`src/rtl/bt_cmd_ctrl.sv`:
```
// Bluetooth command controller: frames UART bytes into HEADER/OPCODE/OPERAND[/CHECK]
// commands and applies them to an LED register. Define BT_CHECKSUM_EN for the XOR check byte.
module bt_cmd_ctrl #(
  parameter logic [7:0]  HEADER         = 8'hA5,
  parameter int unsigned TIMEOUT_CYCLES = 52080,
  parameter logic [7:0]  LED_RESET      = 8'h00
) (
  input  logic       clk,
  input  logic       reset,
  input  logic [7:0] rx_data,
  input  logic       rx_valid,
  input  logic       rx_frame_err,
  output logic [7:0] leds,
  output logic       busy,
  output logic       cmd_done,
  output logic       cmd_err,
  output logic [7:0] err_count
);

  localparam int unsigned     CW       = $clog2(TIMEOUT_CYCLES + 1);
  localparam logic [CW-1:0]   CNT_LAST = CW'(TIMEOUT_CYCLES - 1);

`ifdef BT_CHECKSUM_EN
  typedef enum logic [2:0] {ST_IDLE, ST_OPCODE, ST_OPERAND, ST_CHECK, ST_EXEC} state_e;
`else
  typedef enum logic [2:0] {ST_IDLE, ST_OPCODE, ST_OPERAND, ST_EXEC} state_e;
`endif

  state_e        state_q, state_d;
  logic [7:0]    opcode_q, opcode_d;
  logic [7:0]    operand_q, operand_d;
  logic [7:0]    leds_q, leds_d;
  logic [7:0]    err_count_q, err_count_d;
  logic [CW-1:0] cnt_q, cnt_d;
  logic          busy_q, busy_d;
  logic          done_q, done_d;
  logic          err_q, err_d;
  logic          fail;
  logic          hdr_ok;

  always_comb begin
    state_d     = state_q;
    opcode_d    = opcode_q;
    operand_d   = operand_q;
    leds_d      = leds_q;
    err_count_d = err_count_q;
    cnt_d       = '0;
    done_d      = 1'b0;
    err_d       = 1'b0;
    fail        = 1'b0;
    // A frame error in the same cycle drops the byte, even in IDLE.
    hdr_ok      = rx_valid && !rx_frame_err && (rx_data == HEADER);

    case (state_q)
      ST_IDLE: begin
        if (hdr_ok) state_d = ST_OPCODE;
      end
      ST_EXEC: begin
        // A byte arriving during EXEC is handled as if already in IDLE.
        state_d = hdr_ok ? ST_OPCODE : ST_IDLE;
        if (rx_frame_err) begin
          fail = 1'b1;
        end else begin
          case (opcode_q)
            8'h01:   leds_d = operand_q;
            8'h02:   leds_d = leds_q | operand_q;
            8'h03:   leds_d = leds_q & ~operand_q;
            8'h04:   leds_d = leds_q ^ operand_q;
            default: fail = 1'b1;
          endcase
        end
        done_d = !fail;
      end
      default: begin
        cnt_d = cnt_q + 1'b1;
        if (rx_frame_err) begin
          fail    = 1'b1;
          state_d = ST_IDLE;
        end else if (rx_valid) begin
          cnt_d = '0;
          case (state_q)
            ST_OPCODE: begin
              opcode_d = rx_data;
              state_d  = ST_OPERAND;
            end
            ST_OPERAND: begin
              operand_d = rx_data;
`ifdef BT_CHECKSUM_EN
              state_d   = ST_CHECK;
`else
              state_d   = ST_EXEC;
`endif
            end
`ifdef BT_CHECKSUM_EN
            ST_CHECK: begin
              if (rx_data == (opcode_q ^ operand_q)) begin
                state_d = ST_EXEC;
              end else begin
                fail    = 1'b1;
                state_d = ST_IDLE;
              end
            end
`endif
            default: ;
          endcase
        end else if (cnt_q == CNT_LAST) begin
          // Fires on the TIMEOUT_CYCLES-th idle edge after the last accepted byte.
          fail    = 1'b1;
          state_d = ST_IDLE;
        end
      end
    endcase

    if (fail) begin
      err_d = 1'b1;
      cnt_d = '0;
      if (err_count_q != 8'hFF) err_count_d = err_count_q + 8'd1;
    end

    busy_d = (state_d != ST_IDLE);
  end

  always_ff @(posedge clk or negedge reset) begin
    if (!reset) begin
      state_q     <= ST_IDLE;
      opcode_q    <= '0;
      operand_q   <= '0;
      leds_q      <= LED_RESET;
      err_count_q <= '0;
      cnt_q       <= '0;
      busy_q      <= 1'b0;
      done_q      <= 1'b0;
      err_q       <= 1'b0;
    end else begin
      state_q     <= state_d;
      opcode_q    <= opcode_d;
      operand_q   <= operand_d;
      leds_q      <= leds_d;
      err_count_q <= err_count_d;
      cnt_q       <= cnt_d;
      busy_q      <= busy_d;
      done_q      <= done_d;
      err_q       <= err_d;
    end
  end

  assign leds      = leds_q;
  assign busy      = busy_q;
  assign cmd_done  = done_q;
  assign cmd_err   = err_q;
  assign err_count = err_count_q;

endmodule
```
`config.mk`:
```
export PLATFORM = ihp-sg13g2
export DESIGN_NAME = bt_cmd_ctrl
export DESIGN_NICKNAME = d
export VERILOG_FILES = /design/src/rtl/bt_cmd_ctrl.sv
export SDC_FILE = /design/constraint.sdc
export NUM_CORES = 1
export LEC_CHECK = 0
export BUFFER_PORTS_ARGS = -buffer_cell sg13g2_buf_2
export CAP_MARGIN = 15
export CORE_ASPECT_RATIO = 1.2
export CORE_MARGIN = 20
export CORE_UTILIZATION = 35
export DETAILED_ROUTE_END_ITERATION = 10
export GPL_TIMING_DRIVEN = 0
export SYNTH_ARGS = -nofsm -noshare
export SYNTH_HDL_FRONTEND = slang
export SYNTH_SLANG_ARGS = --single-unit
```
`constraint.sdc`:
```
create_clock -name clk -period 2.3 [get_ports clk]
set_clock_uncertainty 0.05 [all_clocks]
set_input_delay 0.115 -clock clk [delete_from_list [all_inputs] [get_ports clk]]
set_output_delay 0.115 -clock clk [all_outputs]
set_load 0.01 [all_outputs]
```
==> results of run 1 <==
[layout by cell type (no fill, tap or decap), drive strengths merged]
cell and instances:
inv 14, nand3 12, mux2 22, and4 5, nand2b 10, nor3 7
nand3b 8, xor2 7, o21ai 15, dfrbpq 54, and2 10, nor4 11
a22oi 2, nand4 10, xnor2 11, or3 1, or2 13, nand2 26
nor2b 4, nor2 21, a21oi 26, a221oi 2, buf 72, a21o 2
[per-layer routing]
layer | vias up | wire length (um) | track usage, %
Metal1 | 1219 | - | -
Metal2 | 1090 | 4998 | 12.56
Metal3 | 64 | 4140 | 7.377
Metal4 | 0 | 344 | 0.1723
Metal5 | - | 0 | 0
[final cells by class]
| class | count | area [sq um] |
|---|---|---|
| Fill cell | 890 | 8537 |
| Clock buffer | 9 | 130.6 |
| Clock inverter | 2 | 10.89 |
| Sequential cell | 54 | 2645 |
| Buffer | 15 | 179.6 |
| Inverter | 12 | 65.32 |
| Multi-Input combinational cell | 225 | 2402 |
| Timing Repair Buffer | 48 | 402.8 |
[critical path, delay by kind of cell, from the launching register on]
kind                   cells  cell delay, ns
AO/OA/AOI/OAI              1            0.12
AND/OR/NAND/NOR            4            0.52
buffers and inverters      4            0.47
flip-flops                 1            0.20
[path summary, 6_finish.rpt]
kind / start / end / slack, ns / depth (start not counted)
min in group asynchronous: reset / operand_q[7]$_DFFE_PN0P_ / 0.21 / 2
max in group asynchronous: reset / err_count[4]$_DFFE_PN0P_ / 1.45 / 4
setup / recovery: state_q[0]$_DFF_PN0_ / leds[3]$_DFFE_PN0P_ / 0.82 / 9
hold / removal: rx_data[7] / operand_q[7]$_DFFE_PN0P_ / 0.04 / 2
hold reg to reg: cnt_q[0]$_DFF_PN0_ / cnt_q[0]$_DFF_PN0_ / 0.26 / 1
setup reg to reg: state_q[0]$_DFF_PN0_ / leds[3]$_DFFE_PN0P_ / 0.82 / 9
[cells by family after synthesis]
| family | after synthesis | synth area share (%) |
|---|---|---|
| flip-flops | 54 | 49.98 |
| AND/OR/NAND/NOR | 138 | 24.34 |
| buffers and inverters | 27 | 4.628 |
| XOR/XNOR | 18 | 4.937 |
| multiplexers | 22 | 7.542 |
| AO/OA/AOI/OAI | 47 | 8.569 |
[state kept, by name (all words and copies together), names as in the netlist]
register   flops
operand_q      8
cmd_done       1
opcode_q       8
leds           8
busy           1
cnt_q         16
cmd_err        1
err_count      8
state_q        3
[where the power goes]
part,switching [W],internal [W]
clock,0.000200,0.000147
sequential,0.0000231,0.00130
combinational,0.0000580,0.0000486
total,0.000281,0.00150
[stage by stage]
step	hold WS [ns]	worst slack [ns]	cells
finish	0.03557	0.8161	365
global route	0.01809	0.7377	365
CTS	0.02584	0.7946	365
detailed placement	0.2505	0.8116	354
global placement	0.2498	0.9538	336
floorplan	0.1620	1.099	306
==> metrics.cfg, run 1 <==
[run_status]
status=complete, no violations

[setup_path]
crit_chain=buf_8 -> nor2b_2 -> and4_1 -> buf_2 -> buf_2 -> buf_1 -> nand4_1 -> a21oi_1 -> nor4_1
cpPeakStageDelay_ns=0.20
critPathSlowestCell=dfrbpq_1
path_max_fanout=8
cp.required_ns=2.37
arrival_ns=1.55
worstSetupPathType=reg2reg
worstSetupEndpointType=register
cp-start-kind=register
crit_path_frequent_cell=buf_2

[timing]
rsz0062_at_grt=false
setup_violations=0
worst_slew_pin_slew_ns=0.4044
drv_fanout=0
relSlewSlack_pct=83.87
hold_viol=0
slew_violations=0
min_period_ns=1.484
fin_crit_sh_pct=64.52
max_freq_ghz=0.6739
fin_setup_tns_ns=0

[clock_network]
cts_max_level=3
cts_buffers=9
cts_root_buf=buf_4
cts_setup_buffers=0
clockBufferDepth=2
cts_resized=0
cts_tree=done
ctsHoldBuffers=0
clk_pin_slew_ns=0.05
clkSinkCount=54
insertion_delay_ns=0.23

[layout]
num_antenna_cells=0
design_area_sq_um=5837
area_delta_synth_final_pct=10.28
drive_gt1_share_pct=15.07
post-route-util_pct=40.61
num-nets-final=377

[placement]
hpwl_mm=7.134
gp_congestion=0.5133
placed_area_sq_um=5695
io_buffers=30

[floorplan]
rows=34
start_util_pct=36.82
io_pins=31
core_sq_um=14370
dieArea_sq_um=26600
dieHeight_um=174.7
nWellTaps=0
dieWidth_um=152.3

[logic_synthesis]
synthesis.area_sq_um=5293
ys_ff_latch=54
yosys.area.top_type=dfrbpq_1
synth_top_area_share_pct=49.98
synthFlopType=dfrbpq_1
ys_types=32
yosysSeqAreaShare_pct=49.98
avgSynthCellArea_sq_um=17.30
yosys-top-cells-count=54 x dfrbpq_1, 26 x nand2_1, 25 x a21oi_1
synth_warnings=1
synthCells=306
post-synth-top-count-cell=dfrbpq_1
synth_fp_nets=318
synth_top_cells_by_area=dfrbpq_1 50%, mux2_1 7.5%, a21oi_1 4.3%

[power_and_ir_drop]
peakVddDrop_mv=2.479
p_total_w=0.001780
p_per_area_nw_per_um2=304.9
leakagePower_nw=556.2

[routing]
dr_total_vias=2373
avgRoutedWirePerCell_um=25.98
drc=0
detail-route-antenna-nets=0
dr.first_iter.drc_count=142
routed_wl_mm=9.482
firstDrtPassIters=4
viasPerCell=6.501

[flow_run]
cap_violations=0

[grt]
overflow=0
grt_use_total_pct=4.868
grt_pass1_vias=2346
grt_pass1_wl_mm=14.82
grt_max_degree=9
antenna_found_initial=0

[hold_path]
hp-class=in2reg

Power figures use the tool's default switching activity.
==> run 2: changes to the inputs <==
==> constraint.sdc (replaced) <==
create_clock -name clk -period 1.3 [get_ports clk]
set_clock_uncertainty 0.05 [all_clocks]
set_input_delay 0.065 -clock clk [delete_from_list [all_inputs] [get_ports clk]]
set_output_delay 0.065 -clock clk [all_outputs]
set_load 0.01 [all_outputs]
==> run 2 against run 1 <==
  * Power up 79%
  * Sequential share of layout area down 3.6 points
  * Wire length up 6.9%
  * Combinational power up 100%
  * Via count up 7.0%
  * Critical endpoint is now err_count[6]$_DFFE_PN0P_
  * Largest power group unchanged
==> metrics.cfg, run 2 (same netlist as run 1, synthesis figures left out) <==
[power_and_ir_drop]
p_per_area_nw_per_um2=500.5  ; +64%
leakagePower_nw=536.6  ; -3.5%
p_total_w=0.003188  ; +79%
peakVddDrop_mv=4.453  ; +80%

[routing]
routed_wl_mm=10.13  ; +6.9%
viasPerCell=6.379  ; -1.9%
detail-route-antenna-nets=0  ; unchanged
dr.first_iter.drc_count=123  ; -13%
drc=0  ; unchanged
avgRoutedWirePerCell_um=25.46  ; -2.0%
firstDrtPassIters=4  ; unchanged
dr_total_vias=2539  ; +7.0%

[layout]
area_delta_synth_final_pct=20.36
mostFrequentLayoutCell=dfrbpq_1
largest_reg_flops=16  ; unchanged
final_cells=398  ; +9.0%
top_register=cnt_q
num_antenna_cells=0  ; unchanged
post-route-util_pct=44.32  ; +3.7 points
num-nets-final=410  ; +8.8%
mostFrequentLayoutCells=46 x dfrbpq_1, 39 x buf_1, 34 x buf_2
fillers=842  ; -5.4%
drive_gt1_share_pct=20.10  ; +5.0 points

[timing]
setup_violations=0  ; unchanged
max_freq_ghz=0.7807  ; +16%
layout_setup_ws_ns=0.01903  ; -0.7971 ns
hold_viol=0  ; unchanged
relSlewSlack_pct=87.90  ; +4.0 points
min_period_ns=1.281  ; -0.2029 ns
fin_crit_sh_pct=98.54  ; +34 points
rsz0062_at_grt=true
worst_slew_pin_slew_ns=0.3034  ; -0.1010 ns
slew_violations=0  ; unchanged
fin_setup_tns_ns=0  ; unchanged
drv_fanout=0  ; unchanged

[clock_network]
clkSinkCount=54  ; unchanged
clockBufferDepth=2  ; unchanged
clk_pin_slew_ns=0.05  ; about the same
cts_tree=done
cts_max_level=3  ; unchanged
insertion_delay_ns=0.23  ; about the same
cts_buffers=9  ; unchanged
cts_root_buf=buf_4

[grt]
overflow=0  ; unchanged
grt_use_total_pct=5.170  ; +0.30 points
grt_max_degree=9  ; unchanged
grt_pass1_vias=2482  ; +5.8%
antenna_found_initial=0  ; unchanged
grt_pass1_wl_mm=15.78  ; +6.4%

[floorplan]
nWellTaps=0  ; unchanged
dieWidth_um=152.3  ; unchanged
dieArea_sq_um=26600  ; unchanged
start_util_pct=36.82  ; unchanged
core_sq_um=14370  ; unchanged
io_pins=31  ; unchanged
rows=34  ; unchanged
dieHeight_um=174.7  ; unchanged

[setup_path]
worstSetupEndpointType=register
path_max_fanout=5  ; -3
cpPeakStageDelay_ns=0.21  ; about the same
cp-start-kind=register
cp.required_ns=1.37  ; -1.00 ns
crit_chain=and4_2 -> and4_1 -> nand3_1 -> buf_4 -> buf_8 -> a21oi_2 -> mux2_1
arrival_ns=1.35  ; -0.20 ns
worstSetupPathType=reg2reg
critPathSlowestCell=and4_2

[run_status]
status=complete, no violations

[placement]
pre_cts_ws_ns=-0.1884  ; -1.000 ns
io_buffers=30  ; unchanged
gp_congestion=0.5133  ; unchanged
place_inst=354  ; unchanged
hpwl_mm=7.134  ; unchanged

[flow_run]
cap_violations=0  ; unchanged

[hold_path]
hp-class=in2reg

-- run 2: changes by cell type in the layout (fill, tap and decap cells not counted), sizes merged --
| cell | change |
|---|---|
| buf | +25 |
| dlygate4sd3 | +8 |
-- run 2: routing by layer --
metal   routed length [um]  track usage (%)  share of wire (%)  vias up
Metal1                   -                -                  -     1289
Metal4                 399           0.1723                3.9        0
Metal3                4255            7.624                 42       83
Metal5                   0                0                  0        -
Metal2                5477            13.63                 54     1167
-- run 2: final cells by class --
class                   count  area (sq um)  area share, %
inverters                  12         65.32          1.025
multi-input cells         225          2460          38.62
clock inverters             2         10.89         0.1709
repair buffers             84         867.3          13.61
flip-flops and latches     54          2660          41.75
plain buffers              12         176.0          2.763
clock buffers               9         130.6          2.051
-- run 2: per-stage QoR --
stage	instance area [sq um]	hold slack [ns]
2_1_floorplan	5293	0.1120
3_3_place_gp	5565	0.2225
3_5_place_dp	5695	0.2278
4_1_cts	6207	0.03891
5_1_grt	6370	0.05069
6_report	6370	0.06455
-- run 2: final timing paths --
| check | from | to | slack, ns | cells past startpoint |
|---|---|---|---|---|
| max in group asynchronous | reset | err_count[2]$_DFFE_PN0P_ | 0.49 | 4 |
| worst max-delay path | cnt_q[2]$_DFF_PN0_ | err_count[6]$_DFFE_PN0P_ | 0.02 | 7 |
| worst max register to register | cnt_q[2]$_DFF_PN0_ | err_count[6]$_DFFE_PN0P_ | 0.02 | 7 |
| worst min register to register | opcode_q[3]$_DFFE_PN0P_ | opcode_q[3]$_DFFE_PN0P_ | 0.28 | 1 |
| worst min-delay path | rx_valid | state_q[1]$_DFF_PN0_ | 0.06 | 4 |
| min in group asynchronous | reset | operand_q[7]$_DFFE_PN0P_ | 0.16 | 2 |
-- run 2: what timing repair did --
action | 4_1_cts | 5_1_grt
hold buffers | 8 | 0
gates resized for setup | 22 | 17
setup buffers | 18 | 11
pin swaps | 10 | 18
hold endpoints to repair | 13 | 0
endpoints found under the setup margin | 25 | 24
-- run 2: power by group --
part	total (W)	switching (W)	internal, W
Clock	0.000621	0.000360	0.000261
Combinational	0.000218	0.000110	0.000108
Sequential	0.00235	0.0000431	0.00231
Total	0.00319	0.000513	0.00267
-- run 2: critical path: cells and delay by family (launching register included) --
kind                   cells  cell delay (ns)
AND/OR/NAND/NOR            3             0.49
flip-flops                 1             0.20
buffers and inverters      2             0.20
multiplexers               1             0.17
AO/OA/AOI/OAI              1             0.07
==> run 3: changes to the inputs <==
--- a/config.mk
+++ b/config.mk
@@ -12,6 +12,7 @@
 export CORE_UTILIZATION = 35
 export DETAILED_ROUTE_END_ITERATION = 10
 export GPL_TIMING_DRIVEN = 0
+export SETUP_SLACK_MARGIN = 0.4
 export SYNTH_ARGS = -nofsm -noshare
 export SYNTH_HDL_FRONTEND = slang
 export SYNTH_SLANG_ARGS = --single-unit
==> run 3 against run 2 <==
  * The flow now finishes with violations (setup timing)
  * Via count is 2.6% higher
  * Critical path depth grew 5
  * Final area rose by 9.7%
  * Clock power is 8.9% higher
  * Count of clock-buffer cells in the layout up 5
  * Sequential cell count stayed put
  * Power grew 2.8%
  * Fmax is 4.6% lower
  * Sequential share of layout area fell by 3.7 points
  * Register-to-register slack got worse by 0.06 ns
  * Utilization grew 4.3 points
  * Worst hold slack got worse by 0.020 ns
==> metrics.cfg, run 3 (same netlist as run 1, synthesis figures left out) <==
[setup_path]
r2r_slack_ns=-0.04  ; -0.06 ns
cp.required_ns=1.36  ; about the same
arrival_ns=1.41  ; +0.06 ns
worstSetupPathType=reg2reg
r2r-end=leds[7]$_DFFE_PN0P_
worstSetupEndpointType=register
startpoint=opcode_q[0]$_DFFE_PN0P_
cp-start-kind=register
crit_chain=buf_8 -> buf_16 -> or3_1 -> buf_1 -> buf_1 -> buf_1 -> buf_2 -> buf_2 -> and2_1 -> and2_1 -> nand2_2 -> o21ai_1
critPathSlowestCell=dfrbpq_2
reg2reg_from=opcode_q[0]$_DFFE_PN0P_
cpPeakStageDelay_ns=0.20  ; about the same
crit_path_frequent_cell=buf_1
rr_worst_depth=12  ; +5
path_max_fanout=4  ; -1

[layout]
num-nets-final=421  ; +2.7%
num_antenna_cells=0  ; unchanged
mostFrequentLayoutCells=46 x dfrbpq_1, 39 x buf_1, 36 x buf_2
area_delta_synth_final_pct=31.98
top_register=cnt_q
drive_gt1_share_pct=29.71  ; +9.6 points
mostFrequentLayoutCell=dfrbpq_1
fillers=824  ; -2.1%
largest_reg_flops=16  ; unchanged

[power_and_ir_drop]
p_per_area_nw_per_um2=469.1  ; -6.3%
leakagePower_nw=509.0  ; -5.1%
p_total_w=0.003277  ; +2.8%
peakVddDrop_mv=4.943  ; +11%

[grt]
use_metal2_pct=15.78  ; +2.2 points
busiest_layer=Metal2
overflow=0  ; unchanged
grt_max_degree=9  ; unchanged
grt_use_total_pct=5.770  ; +0.60 points
antenna_found_initial=0  ; unchanged
grt_pass1_wl_mm=17.34  ; +9.9%
grt_pass1_vias=2666  ; +7.4%
metal3_usage_pct=8.185  ; +0.56 points
grtUsagemetal4_pct=0.05170  ; -0.12 points

[floorplan]
rows=34  ; unchanged
nWellTaps=0  ; unchanged
core_sq_um=14370  ; unchanged
io_pins=31  ; unchanged
dieHeight_um=174.7  ; unchanged
dieArea_sq_um=26600  ; unchanged
dieWidth_um=152.3  ; unchanged
start_util_pct=36.82  ; unchanged

[timing]
max_freq_ghz=0.7444  ; -4.6%
relSlewSlack_pct=85.86  ; -2.0 points
worst_slew_pin_slew_ns=0.3545  ; +0.05108 ns
fin_setup_tns_ns=-0.09961  ; -0.09961 ns
slew_violations=0  ; unchanged
layout_setup_ws_ns=-0.04337  ; -0.06240 ns
fin_crit_sh_pct=103.3  ; +4.8 points
rsz0062_at_grt=true
setup_violations=6  ; +6
drv_fanout=0  ; unchanged
hold_viol=0  ; unchanged
min_period_ns=1.343  ; +0.06240 ns

[clock_network]
clk_pin_slew_ns=0.06  ; about the same
cts_tree=done
cts_root_buf=buf_4
insertion_delay_ns=0.25  ; +0.02 ns
cts_max_level=3  ; unchanged
cts_buffers=9  ; unchanged
clockBufferDepth=2  ; unchanged
clkSinkCount=54  ; unchanged

[routing]
metal4WireLength_um=596  ; +49%
detail-route-antenna-nets=0  ; unchanged
firstDrtPassIters=4  ; unchanged
dr_total_vias=2605  ; +2.6%
drc=0  ; unchanged
avgRoutedWirePerCell_um=26.85  ; +5.5%
viasPerCell=6.292  ; -1.4%
dr.first_iter.drc_count=134  ; +8.9%
routed_wl_mm=11.12  ; +9.7%
wl_metal2_mm=6.201  ; +13%
wl_metal3_mm=4.318  ; +1.5%

[hold_path]
hp-class=in2reg
min_from=rx_valid
hold_path_end=state_q[1]$_DFF_PN0_
hold_depth=4  ; unchanged

[placement]
pre_cts_ws_ns=-0.1627  ; +0.02570 ns
hpwl_mm=7.460  ; +4.6%
gp_congestion=0.5087  ; -0.90%
io_buffers=30  ; unchanged

[run_status]
status=finished, violations left
violations=setup timing

[flow_run]
cap_violations=0  ; unchanged

[run 3: how the worst max path moves through the flow]
| stage | to | slack [ns] | cells past startpoint |
|---|---|---|---|
| 6_report | leds[7]$_DFFE_PN0P_ | -0.04 | 12 |
| 5_1_grt | leds[7]$_DFFE_PN0P_ | -0.13 | 12 |
| 4_1_cts | err_count[1]$_DFFE_PN0P_ | 0.01 | 8 |
| 3_5_place_dp | cnt_q[7]$_DFF_PN0_ | -0.16 | 8 |
| 3_3_place_gp | leds[0]$_DFFE_PN0P_ | -0.04 | 7 |
| 2_1_floorplan | err_count[1]$_DFFE_PN0P_ | 0.11 | 6 |
[run 3: what timing repair did]
item / 4_1_cts / 5_1_grt
hold buffers: 8 / 0
setup endpoints to repair: 53 / 54
setup buffers: 30 / 6
hold endpoints to repair: 16 / 0
pin swaps: 44 / 25
gates resized for setup: 63 / 25
[run 3: area by class of cell]
class                      instances  area, sq um  share of cell area (%)
clock inverter                     2        10.89                  0.1558
sequential                        54         2660                   38.08
inverter                          12        67.13                  0.9610
timing repair buffer              92         1196                   17.12
clock buffer                      14        166.9                   2.390
multi-input combinational        225         2595                   37.14
buffer                            15        290.3                   4.156
[run 3: metrics by stage]
step	utilization, %	std cells	hold slack, ns	area (sq um)
2_1_floorplan	-	306	0.1120	5356
3_3_place_gp	39.16	336	0.2181	5628
3_5_place_dp	40.07	354	0.2200	5759
4_1_cts	46.98	408	0.03587	6753
5_1_grt	48.60	414	0.03110	6985
6_report	48.60	414	0.04470	6985
[run 3: layer usage]
layer   share of wire (%)  up-vias
Metal5                  0        -
Metal4                5.4        0
Metal3                 39       90
Metal2                 56     1189
Metal1                  -     1326
[run 3: worst max-delay path: cells and delay by family, from the launching register on]
family          cells  cell delay, ns
buf+inv             7            0.50
simple gates        4            0.36
flops               1            0.20
compound gates      1            0.09
[run 3: power by group]
part           total, W  internal [W]  switching, W
Combinational  0.000252      0.000129      0.000123
Clock          0.000676      0.000303      0.000372
Sequential      0.00235       0.00231     0.0000435
